**src/rtl/detect_drain.sv**
```systemverilog
// detect_drain
//
// Takes one frame of per-lane detect records and serialises only the matching
// entries onto a single ready/valid stream, lowest lane first. The final match
// of each frame carries out_last. Frames with no match at all are counted, not
// emitted.
//
// Ports:
//   clk        rising-edge clock
//   reset_n    asynchronous active-low reset
//   det_valid  frame on det_in is valid
//   det_ready  block is idle and can take a frame
//   det_in     NUM_CHARS packed entries; entry g = det_in[g*(IDX_W+1) +: IDX_W+1],
//              {index[IDX_W-1:0], match}
//   out_valid  out_* holds a match waiting for transfer
//   out_ready  downstream accepts the presented match
//   out_index  index field of the presented entry
//   out_lane   lane number of the presented entry
//   out_last   presented entry is the final match of its frame
//   empty_cnt  saturating count of accepted frames with no match

module detect_drain #(
    parameter int unsigned NUM_CHARS = 4,
    parameter int unsigned IDX_W     = 4,
    parameter int unsigned CNT_W     = 16
) (
    input  logic                             clk,
    input  logic                             reset_n,
    input  logic                             det_valid,
    output logic                             det_ready,
    input  logic [NUM_CHARS*(IDX_W+1)-1:0]   det_in,
    output logic                             out_valid,
    input  logic                             out_ready,
    output logic [IDX_W-1:0]                 out_index,
    output logic [$clog2(NUM_CHARS)-1:0]     out_lane,
    output logic                             out_last,
    output logic [CNT_W-1:0]                 empty_cnt
);

    localparam int unsigned LANE_W  = $clog2(NUM_CHARS);
    localparam int unsigned ENTRY_W = IDX_W + 1;

    typedef enum logic [0:0] {StIdle, StDrain} state_e;

    state_e                          state_q, state_d;
    logic [NUM_CHARS-1:0]            pending_q, pending_d;
    logic [NUM_CHARS-1:0][IDX_W-1:0] idx_q, idx_d;
    logic [CNT_W-1:0]                empty_cnt_q, empty_cnt_d;

    logic                            out_valid_q, out_valid_d;
    logic [IDX_W-1:0]                out_index_q, out_index_d;
    logic [LANE_W-1:0]               out_lane_q, out_lane_d;
    logic                            out_last_q, out_last_d;

    logic [LANE_W-1:0]               low_lane;
    logic                            one_left;

    // Next-state: frame capture, pending-mask drain and empty-frame counting.
    always_comb begin
        state_d     = state_q;
        pending_d   = pending_q;
        idx_d       = idx_q;
        empty_cnt_d = empty_cnt_q;

        unique case (state_q)
            StIdle: begin
                if (det_valid) begin
                    for (int g = 0; g < NUM_CHARS; g++) begin
                        idx_d[g]     = det_in[g*ENTRY_W + 1 +: IDX_W];
                        pending_d[g] = det_in[g*ENTRY_W];
                    end
                    if (pending_d != '0) begin
                        state_d = StDrain;
                    end else if (empty_cnt_q != {CNT_W{1'b1}}) begin
                        empty_cnt_d = empty_cnt_q + CNT_W'(1);
                    end
                end
            end
            StDrain: begin
                // out_valid is always set in this state, so out_ready alone
                // completes a transfer of the presented lane.
                if (out_ready) begin
                    pending_d[out_lane_q] = 1'b0;
                    if (pending_d == '0) begin
                        state_d = StIdle;
                    end
                end
            end
            default: state_d = StIdle;
        endcase
    end

    // Output registers are loaded from the next pending mask so a match shows
    // up the cycle after capture and stays put while the mask is unchanged.
    always_comb begin
        low_lane = '0;
        for (int g = NUM_CHARS - 1; g >= 0; g--) begin
            if (pending_d[g]) begin
                low_lane = LANE_W'(g);
            end
        end

        // Clearing the lowest set bit leaves zero iff exactly one bit was set.
        one_left = (pending_d != '0) &&
                   ((pending_d & (pending_d - NUM_CHARS'(1))) == '0);

        out_valid_d = (pending_d != '0);
        out_lane_d  = '0;
        out_index_d = '0;
        out_last_d  = 1'b0;
        if (out_valid_d) begin
            out_lane_d  = low_lane;
            out_index_d = idx_d[low_lane];
            out_last_d  = one_left;
        end
    end

    always_ff @(posedge clk or negedge reset_n) begin
        if (!reset_n) begin
            state_q     <= StIdle;
            pending_q   <= '0;
            idx_q       <= '0;
            empty_cnt_q <= '0;
            out_valid_q <= 1'b0;
            out_index_q <= '0;
            out_lane_q  <= '0;
            out_last_q  <= 1'b0;
        end else begin
            state_q     <= state_d;
            pending_q   <= pending_d;
            idx_q       <= idx_d;
            empty_cnt_q <= empty_cnt_d;
            out_valid_q <= out_valid_d;
            out_index_q <= out_index_d;
            out_lane_q  <= out_lane_d;
            out_last_q  <= out_last_d;
        end
    end

    assign det_ready = (state_q == StIdle);
    assign out_valid = out_valid_q;
    assign out_index = out_index_q;
    assign out_lane  = out_lane_q;
    assign out_last  = out_last_q;
    assign empty_cnt = empty_cnt_q;

endmodule
```
**config.mk**
```make
export PLATFORM = ihp-sg13g2
export DESIGN_NAME = detect_drain
export DESIGN_NICKNAME = d
export VERILOG_FILES = /design/src/rtl/detect_drain.sv
export SDC_FILE = /design/constraint.sdc
export NUM_CORES = 1
export LEC_CHECK = 0
export BUFFER_PORTS_ARGS = -buffer_cell sg13g2_buf_2
export CORE_ASPECT_RATIO = 0.8
export CORE_MARGIN = 20
export CORE_UTILIZATION = 54
export CTS_CLUSTER_SIZE = 5
export DETAILED_ROUTE_END_ITERATION = 8
export PLACE_DENSITY = 0.91
export RECOVER_POWER = 25
export SLEW_MARGIN = 20
export SYNTH_ARGS = -nofsm -noshare
export SYNTH_HDL_FRONTEND = slang
export SYNTH_SLANG_ARGS = --single-unit
```
**constraint.sdc**
```tcl
create_clock -name clk -period 1.4 [get_ports clk]
set_input_delay 0.21 -clock clk [delete_from_list [all_inputs] [get_ports clk]]
set_output_delay 0.21 -clock clk [all_outputs]
set_load 0.03 [all_outputs]
```
Word-level counts from Yosys, hierarchy flattened

Index checks and enable logic that the tools add are counted.

Register bits after elaboration: 45
Word-level logic and storage cells: 50
Output and inout bits: 25
Input bits: 24

$add $sub $neg: 2
$lt $le $gt $ge: 3
Reductions and logical operators: 7
Eq/ne operators: 1
Bitwise gates (word level): 5
Muxes and demuxes: 21

Operators with widths:

| kind                    | count |
|---|---|
| $mux W16                | 2 |
| $add A16 B1 Y16 const B | 1 |
| $mux W4                 | 4 |
| $ne A16 B16 Y1 const B  | 1 |
| $mux W2                 | 5 |
| $and A4 B4 Y4           | 2 |
| $bmux W4 S2             | 1 |
| $logic_not A4 Y1        | 2 |
| $pmux W4 S2             | 1 |
| $reduce_bool A4 Y1      | 2 |
| $lt A2 B3 Y1 const B    | 2 |
| $mux W1                 | 6 |
| $not A4 Y4              | 1 |
| $reduce_and A4 Y1       | 1 |
| $sub A4 B1 Y4 const B   | 1 |
| $demux W1 S2            | 1 |
| $ge A2 B1 Y1 const B    | 1 |
| $logic_and A1 B1 Y1     | 2 |
| $not A1 Y1              | 2 |
| $pmux W1 S2             | 1 |

Depth between registers and ports, before layout

Gate-level depths: netlist of run 1.

Depth after elaboration: 15
Mapped depth: 6
Gate-level depth less buffers: 5

Worst setup path before layout of run 1

No wires, ideal clock.

Path type: input -> register
Start point: in det_in[5]
End point: reg empty_cnt_q[10] (netlist: empty_cnt[10])
Buffers on the path: 1
Arrival time: 1132 ps
Library setup time: 120 ps
Stages on the path: 6
Setup slack: 148 ps
Cells stage by stage: or4_1 > nor4_2 > and2_1 > buf_8 > nand3_1 > mux2_1

Word-level cells in the longest chain between the ends: 3

Ends and longest elaborated chain:

| item                        | line | source |
|---|---|---|
| start: declaration          | 31   | `input logic [NUM_CHARS*(IDX_W+1)-1:0] det_in,` |
| $reduce_bool A4 Y1          | 72   | `if (pending_d != '0) begin` |
| $not A1 Y1 (no line)        | n/a  |  |
| $reduce_and A4 Y1 (no line) | n/a  |  |
| end signal: assignment      | 132  | `empty_cnt_q <= empty_cnt_d;` |
| end: declaration            | 48   | `logic [CNT_W-1:0] empty_cnt_q, empty_cnt_d;` |

No other way between the ends.
A chain may end at the register's enable or synchronous reset.

Final worst setup path of run 1

Start point: reg empty_cnt_q[3] (netlist: empty_cnt[3])
End point: reg empty_cnt_q[10] (netlist: empty_cnt[10])

Word-level cells in the longest chain between the ends: 2

Ends and longest elaborated chain:

| item |
|---|
| branches (longest 2 deep; another with $add A16 B1 Y16) |

Several ways; the timed one is not identified.

==> results of run 1 <==
## cells by family after synthesis
group                     count (synthesis)  synth area share, %
DFF                                      45                57.48
and+or+nand+nor                          72                17.36
buffers and inverters                    15                2.886
xor gates and xnor gates                  7                2.649
AOI/OAI and AO/OA                        30                7.793
muxes                                    25                11.83
## metal layers
| metal | global-route usage (%) | wire length [µm] | vias to the layer above |
|---|---|---|---|
| Metal1 | - | - | 852 |
| Metal2 | 16.17 | 3786 | 723 |
| Metal3 | 9.940 | 3090 | 34 |
| Metal4 | 0 | 195 | 0 |
| Metal5 | 0 | 0 | - |
## registers in the layout, indices dropped and copies added (netlist names)
register and count:
out_valid 1, out_lane 2, empty_cnt 16, idx_q 16, pending_q 4, out_index 4, state_q 1, out_last 1
## metrics by stage
stage / hold WS, ns / utilization (%) / setup WS, ns
final: 0.1946 / 66.94 / 0.1435
after global routing: 0.1738 / 66.94 / 0.06440
after CTS: 0.1806 / 66.83 / 0.09775
after detailed placement: 0.2865 / 64.64 / 0.08137
after global placement: 0.2835 / 64.64 / 0.1229
after floorplan: 0.3010 / - / 0.1476
## final cells by class
type,instances,area (µm²)
clock buffers,9,130.6
multi-input cells,134,1531
fillers,322,2223
clock inverters,3,16.33
inverters,9,48.99
repair buffers,64,567.9
flip-flops and latches,45,2205
## power breakdown
group | total, mW | switching [mW] | internal (mW)
combinational | 1.19 | 0.651 | 0.544
clock | 0.513 | 0.271 | 0.243
sequential | 2.49 | 0.148 | 2.35
## final timing paths
kind / start / endpoint / cells after the start
worst max-delay path: empty_cnt[3] / empty_cnt[10] / 5
worst min-delay path: det_in[3] / idx_q[2] / 2
worst max register to register: empty_cnt[3] / empty_cnt[10] / 5
worst min register to register: empty_cnt[1] / empty_cnt[1] / 1
max in group asynchronous: reset_n / idx_q[12] / 3
min in group asynchronous: reset_n / idx_q[5] / 1
## critical path, delay by kind of cell, from the launching register on
kind / cells / cell delay [ns]
flip-flops: 1 / 0.24
multiplexers: 1 / 0.15
AND/OR/NAND/NOR: 4 / 0.76
## Yosys cell counts (all sizes together) (2+ instances only)
| library cell | instances | area share (%) |
|---|---|---|
| a22oi | 13 | 3.7 |
| nand2b | 10 | 2.4 |
| nand3b | 3 | 0.99 |
| xnor2 | 6 | 2.3 |
| mux2 | 25 | 12 |
| and4 | 2 | 0.76 |
| dfrbpq | 45 | 57 |
| nand4 | 3 | 0.85 |
| o21ai | 12 | 2.8 |
| and2 | 12 | 2.9 |
| a21oi | 4 | 0.95 |
| nor2b | 6 | 1.4 |
| nor4 | 3 | 1.1 |
| nand3 | 6 | 1.4 |
| buf | 6 | 1.6 |
| inv | 9 | 1.3 |
| nand2 | 10 | 1.9 |
| nor2 | 13 | 2.5 |
## timing repair
action,4_1_cts,5_1_grt
endpoints found under the setup margin,0,2
hold endpoints to repair,0,0
setup buffers,0,0
resized for setup,0,1
==> out/metrics.yaml, run 1 <==
outcome:
  outcome: "complete, no violations"
global_route:
  grt_pass1_wl_um: 10910
  grt_overflow: 0
  grt_pass1_vias: 1658
  grt.total_usage_pct: 6.360
  antenna_found_initial: 0
  grt_max_degree: 9
timing:
  hold_violations: 0
  report.final.slew_viol_count: 0
  fmax_mhz: 795.8
  post-route-min-period_ns: 1.257
  drv_fanout: 0
  final.period_utilization_pct: 89.75
  slew_headroom_pct: 86.57
  worst_pin_slew_ns: 0.3368
  rsz0062_at_grt: "no"
  finalSetupViolCount: 0
  finalSetupTns_ns: 0
  skew_ns: 0.003867
synth:
  syn-num-nets: 218
  synth_area_um2: 3836
  avgSynthCellArea_um2: 19.77
  synth_flop_cell: "dfrbpq_1"
  ys_warn_count: 1
  ys_seq_area_share_pct: 57.48
  ys_types: 28
  synthCells: 194
  synth-seq-cells: 45
clock_network:
  cts_hold_buf: 0
  cts_num_sinks: 45
  cts.reportedPaths.clkPinSlew_ns: 0.04
  cts_buffers: 9
  cts_tree: "built"
  clockRootBuffer: "buf_4"
  htree_levels: 3
  clock_path_buffers: 2
  clk_latency_ns: 0.22
setup_path:
  startpoint_type: "register"
  reg2reg_slack_ns: 0.14
  critical_path_class: "register to register"
  end_kind: "register"
  crit_required_ns: 1.51
  cp_max_fo: 8
  crit_slowest_cell: "dfrbpq_1"
  cp_cell_sequence: "nand4_1 > nor4_2 > and2_1 > nand3_1 > mux2_1"
  max_stage_delay_ns: 0.24
  crit_arrival_ns: 1.37
detailed_routing:
  drtIter0Drc: 106
  finalWirelength_um: 7072
  drcViolationCount: 0
  wire_per_inst_um: 26.79
  antenna_left: 0
  drtPass1Iterations: 4
  via_per_inst: 6.095
  vias: 1609
floorplan:
  rows: 19
  die-area_um2: 15490
  tapCellCount: 0
  die_h_um: 115.4
  core_area_um2: 6722
  io_pins: 49
  start_util_pct: 57.06
  fp.dieW_um: 134.2
pwr:
  pwr_density_cell_nw_per_um2: 934.1
  vdd_ir_drop_max_mv: 5.305
  finalPower_mw: 4.203
  p_leak_nw: 165.2
run:
  maxCapViolations: 0
hold_path:
  hold_class: "input port to register"
placement:
  hpwl_um: 5555
  place_area_um2: 4345
  port_buffers: 48
  numPlacedInstances: 252
  place_congestion: 0.5049
finish:
  drive_gt1_share_pct: 23.11
  most-common-layout-cells: "48 x buf_2, 45 x dfrbpq_1, 25 x mux2_1, 15 x buf_1"
  final_cells: 264
  nets: 287
  n_antenna_cell: 0
  area_growth_pct: 17.31
  final_common_cell: "buf_2"
  finalInstanceArea_um2: 4500
No activity file was read; power rests on OpenSTA's default activity.
==> inputs of run 2 (changes only) <==
- REMOVE_ABC_BUFFERS: default -> 1
==> out/metrics.yaml, run 2 (same netlist as run 1, synthesis figures left out) <==
finish:
  most-common-layout-cells: "49 x buf_2, 45 x dfrbpq_1, 25 x mux2_1, 13 x a22oi_1, 13 x nor2_1"  # was 48 x buf_2, 45 x dfrbpq_1, 25 x mux2_1, 15 x buf_1
  final_common_cell: "buf_2"  # unchanged
  post-route-util_pct: 66.59  # was 66.94%
  nets: 285  # was 287
  area_growth_pct: 16.70  # was 17.31%
  drive_gt1_share_pct: 23.28  # was 23.11%
  n_antenna_cell: 0  # unchanged
setup_path:
  crit_arrival_ns: 1.35  # was 1.37 ns
  critical_path_class: "register to register"  # unchanged
  r2r-start: "empty_cnt[7]"  # was empty_cnt[3]
  end_kind: "register"  # unchanged
  crit_required_ns: 1.51  # about the same
  startpoint_type: "register"  # unchanged
  cp_max_fo: 5  # was 8
  cp-startpoint: "empty_cnt[7]"  # was empty_cnt[3]
hold_path:
  hold_class: "input port to register"  # unchanged
  hp-start: "det_in[14]"  # was det_in[3]
placement:
  port_buffers: 48  # unchanged
  place_congestion: 0.5111  # was 0.5049
  hpwl_um: 5159  # was 5555 µm
timing:
  skew_ns: 0.004624  # was 0.003867 ns
  hold_violations: 0  # unchanged
  slew_headroom_pct: 87.43  # was 86.57%
  finalSetupViolCount: 0  # unchanged
  rsz0062_at_grt: "no"  # unchanged
  post-route-min-period_ns: 1.245  # was 1.257 ns
  worst_pin_slew_ns: 0.3151  # was 0.3368 ns
  report.final.slew_viol_count: 0  # unchanged
  finalSetupTns_ns: 0  # unchanged
  fmax_mhz: 803.2  # was 795.8 MHz
  final.period_utilization_pct: 88.93  # was 89.75%
  drv_fanout: 0  # unchanged
detailed_routing:
  finalWirelength_um: 6701  # was 7072 µm
  drtIter0Drc: 83  # was 106
  metal2_length_um: 3664  # was 3786 µm
  drtPass1Iterations: 4  # unchanged
  route.metal3.wl_um: 2938  # was 3090 µm
  via_per_inst: 6.057  # was 6.095
  drcViolationCount: 0  # unchanged
  wire_per_inst_um: 25.58  # was 26.79 µm
  antenna_left: 0  # unchanged
  top_layer_used: "Metal4"  # unchanged
  vias: 1587  # was 1609
  wl_metal4_um: 97  # was 195 µm
clock_network:
  cts_tree: "built"  # unchanged
  clockRootBuffer: "buf_4"  # unchanged
  htree_levels: 3  # unchanged
  clk_latency_ns: 0.23  # was 0.22 ns
  clock_path_buffers: 2  # unchanged
  cts_resized: 0  # unchanged
  cts_buffers: 9  # unchanged
  cts_num_sinks: 45  # unchanged
  cts_hold_buf: 0  # unchanged
  cts_setup_buffers: 0  # unchanged
  cts.reportedPaths.clkPinSlew_ns: 0.04  # about the same
global_route:
  grt_overflow: 0  # unchanged
  grt_max_degree: 9  # unchanged
  grt_pass1_wl_um: 10250  # was 10910 µm
  antenna_found_initial: 0  # unchanged
  grt_pass1_vias: 1636  # was 1658
  grt.total_usage_pct: 6.119  # was 6.360%
outcome:
  outcome: "complete, no violations"  # unchanged
pwr:
  switching_share_pct: 25.22  # was 25.45%
  seqPwrFrac_pct: 59.6  # was 59.4%
  p_sw_mw: 1.057  # was 1.070 mW
  pwr-share-clk_pct: 12.3  # was 12.2%
  comb_power_share_pct: 28.1  # was 28.4%
  p_int_mw: 3.132  # was 3.133 mW
  finalPower_mw: 4.189  # was 4.203 mW
  pwr_density_cell_nw_per_um2: 935.9  # was 934.1 nW/µm²
  vdd_ir_drop_max_mv: 5.915  # was 5.305 mV
  p_leak_nw: 164.9  # was 165.2 nW
run:
  maxCapViolations: 0  # unchanged
floorplan:
  die-area_um2: 15490  # unchanged
  tapCellCount: 0  # unchanged
  die_h_um: 115.4  # unchanged
  fp.dieW_um: 134.2  # unchanged
  rows: 19  # unchanged
  io_pins: 49  # unchanged
  core_area_um2: 6722  # unchanged
  start_util_pct: 57.06  # unchanged
[run 2: cell count changes in the layout (fill, tap and decap cells not counted), sizes merged]
cell,change
buf,-2
[run 2: final cells by class]
| cell class | count | area (µm²) |
|---|---|---|
| Clock buffer | 9 | 130.6 |
| Multi-Input combinational cell | 134 | 1520 |
| Timing Repair Buffer | 62 | 555.2 |
| Sequential cell | 45 | 2205 |
| Inverter | 9 | 48.99 |
| Fill cell | 340 | 2246 |
| Clock inverter | 3 | 16.33 |
[run 2: final timing paths]
check,to,slack [ns],cells after the start
worst max-delay path,empty_cnt[1],0.15,5
worst min-delay path,idx_q[11],0.18,2
worst max register to register,empty_cnt[1],0.15,5
worst min register to register,empty_cnt[13],0.30,1
max in group asynchronous,out_lane[1],0.65,3
min in group asynchronous,idx_q[10],0.32,1
[run 2: routing by layer]
layer   vias to the layer above  global-route usage, %
Metal4                        0                      0
Metal2                      711                  15.88
Metal5                        -                      0
Metal1                      851                      -
Metal3                       25                  9.316
[run 2: power groups by stage]
stage	clock network, mW	registers [mW]	logic (mW)
after detailed placement	0	2.52	1.17
after global routing	0.577	2.52	1.28
after floorplan	0	2.59	0.707
after CTS	0.531	2.50	1.18
final	0.514	2.50	1.18
after global placement	0	2.51	1.13
[run 2: metrics by stage]
step	area (µm²)	worst slack (ns)	cells	hold WS, ns
after floorplan	3774	0.07473	188	0.3012
after global placement	4333	0.1396	250	0.2867
after detailed placement	4333	0.09442	250	0.2900
after CTS	4480	0.1551	262	0.1725
after global routing	4476	0.02570	262	0.1663
final	4476	0.1550	262	0.1839
[run 2: critical path, stage by stage, from the launching register on]
cell and delay [ns]:
dfrbpq_1 0.23, and2_2 0.16, nand4_1 0.21, nor4_1 0.30, nand3b_1 0.15, xnor2_1 0.09
==> inputs of run 3 (changes only) <==
- CELL_PAD_IN_SITES_DETAIL_PLACEMENT: default -> 0
- CELL_PAD_IN_SITES_GLOBAL_PLACEMENT: default -> 1
- CORE_UTILIZATION: 54 -> 44
==> out/metrics.yaml, run 3 (same netlist as run 1, synthesis figures left out) <==
setup_path:
  cp_max_fo: 5  # unchanged
  critical_path_class: "register to register"  # unchanged
  r2r_cells: 5  # unchanged
  crit_required_ns: 1.50  # was 1.51 ns
  crit_arrival_ns: 1.33  # was 1.35 ns
  worstSetupEndpoint: "empty_cnt[0]"  # was empty_cnt[1]
  r2r-start: "empty_cnt[7]"  # unchanged
  reg2reg_slack_ns: 0.18  # was 0.15 ns
  r2r_end: "empty_cnt[0]"  # was empty_cnt[1]
  cp-startpoint: "empty_cnt[7]"  # unchanged
  startpoint_type: "register"  # unchanged
  end_kind: "register"  # unchanged
clock_network:
  clk_latency_ns: 0.23  # about the same
  cts_setup_buffers: 0  # unchanged
  cts_buffers: 9  # unchanged
  htree_levels: 3  # unchanged
  cts_tree: "built"  # unchanged
  cts.reportedPaths.clkPinSlew_ns: 0.05  # was 0.04 ns
  cts_hold_buf: 0  # unchanged
  cts_num_sinks: 45  # unchanged
  clockRootBuffer: "buf_4"  # unchanged
  cts_resized: 0  # unchanged
  clock_path_buffers: 2  # unchanged
detailed_routing:
  via_per_inst: 5.918  # was 6.057
  finalWirelength_um: 6809  # was 6701 µm
  vias: 1586  # was 1587
  wire_per_inst_um: 25.41  # was 25.58 µm
  drcViolationCount: 0  # unchanged
  drtIter0Drc: 61  # was 83
  antenna_left: 0  # unchanged
  drtPass1Iterations: 4  # unchanged
timing:
  layout_setup_ws_ns: 0.1768  # was 0.1550 ns
  rsz0062_at_grt: "no"  # unchanged
  drv_fanout: 0  # unchanged
  finalSetupTns_ns: 0  # unchanged
  final.period_utilization_pct: 87.37  # was 88.93%
  skew_ns: 0.005946  # was 0.004624 ns
  fmax_mhz: 817.5  # was 803.2 MHz
  finalSetupViolCount: 0  # unchanged
  slew_headroom_pct: 88.51  # was 87.43%
  report.final.slew_viol_count: 0  # unchanged
  hold_violations: 0  # unchanged
  worst_pin_slew_ns: 0.2881  # was 0.3151 ns
  post-route-min-period_ns: 1.223  # was 1.245 ns
finish:
  n_antenna_cell: 0  # unchanged
  nets: 291  # was 285
  n_fill_cell: 462  # was 340
  drive_gt1_share_pct: 22.39  # was 23.28%
  post-route-util_pct: 54.60  # was 66.59%
  most-common-layout-cells: "47 x buf_2, 45 x dfrbpq_1, 25 x mux2_1, 19 x buf_1"  # was 49 x buf_2, 45 x dfrbpq_1, 25 x mux2_1, 13 x a22oi_1, 13 x nor2_1
  final_common_cell: "buf_2"  # unchanged
  finalInstanceArea_um2: 4514  # was 4476 µm²
  area_growth_pct: 17.69  # was 16.70%
placement:
  place_area_um2: 4373  # was 4333 µm²
  port_buffers: 48  # unchanged
  hpwl_um: 5417  # was 5159 µm
  dp_slack_ns: 0.1035  # was 0.09442 ns
  place_congestion: 0.5142  # was 0.5111
pwr:
  vdd_ir_drop_max_mv: 5.999  # was 5.915 mV
  p_leak_nw: 256.3  # was 164.9 nW
  pwr_density_cell_nw_per_um2: 932.1  # was 935.9 nW/µm²
  finalPower_mw: 4.208  # was 4.189 mW
run:
  maxCapViolations: 0  # unchanged
global_route:
  grt.total_usage_pct: 5.439  # was 6.119%
  grt_overflow: 0  # unchanged
  grt_pass1_wl_um: 10720  # was 10250 µm
  antenna_found_initial: 0  # unchanged
  grt_max_degree: 9  # unchanged
  grt_pass1_vias: 1659  # was 1636
floorplan:
  tapCellCount: 0  # unchanged
  fp.dieW_um: 144.4  # was 134.2 µm
  io_pins: 49  # unchanged
  start_util_pct: 46.39  # was 57.06%
  core_area_um2: 8268  # was 6722 µm²
  die-area_um2: 17830  # was 15490 µm²
  rows: 21  # was 19
  die_h_um: 123.5  # was 115.4 µm
outcome:
  outcome: "complete, no violations"  # unchanged
hold_path:
  holdPathStages: 2  # unchanged
  hold_class: "input port to register"  # unchanged
[run 3: cell count changes in the layout (fill, tap and decap cells not counted)]
cell / previous run / this run
buf_1: 12 / 19
buf_2: 49 / 47
buf_4: 9 / 11
buf_8: 1 / 0
[run 3: metrics by stage]
step	hold WS [ns]	cells
final	0.1869	268
after global routing	0.1587	268
after CTS	0.1697	268
after detailed placement	0.2917	256
after global placement	0.2913	256
after floorplan	0.3012	188
[run 3: critical path, stage by stage, from the launching register on]
cell and delay (ns):
dfrbpq_1 0.22, and2_2 0.15, nand4_1 0.20, nor4_1 0.30, nand2b_1 0.15, xnor2_1 0.09
[run 3: power breakdown]
part	internal, mW	total [mW]	switching, mW
Combinational	0.552	1.21	0.653
Clock	0.242	0.511	0.269
Sequential	2.35	2.49	0.144
Total	3.14	4.21	1.07
[run 3: cell type report]
class | instances | area, µm² | area share, %
clock buffers | 9 | 130.6 | 2.894
clock inverters | 3 | 16.33 | 0.3617
inverters | 9 | 48.99 | 1.085
multi-input cells | 134 | 1520 | 33.68
flip-flops and latches | 45 | 2205 | 48.83
repair buffers | 68 | 593.3 | 13.14
[run 3: how the worst min path moves through the flow]
stage            startpoint      endpoint  slack (ns)
6_report          det_in[1]      idx_q[0]        0.19
5_1_grt           det_in[3]      idx_q[2]        0.16
4_1_cts             reset_n      idx_q[0]        0.17
3_5_place_dp   empty_cnt[1]  empty_cnt[1]        0.29
3_3_place_gp   empty_cnt[1]  empty_cnt[1]        0.29
2_1_floorplan     idx_q[10]     idx_q[10]        0.30
[run 3: routing by layer]
metal	global-route usage [%]	vias to the layer above	wire length [µm]
Metal5	0	-	0
Metal4	0	0	89
Metal3	9.077	24	3099
Metal2	13.17	701	3621
Metal1	-	861	-
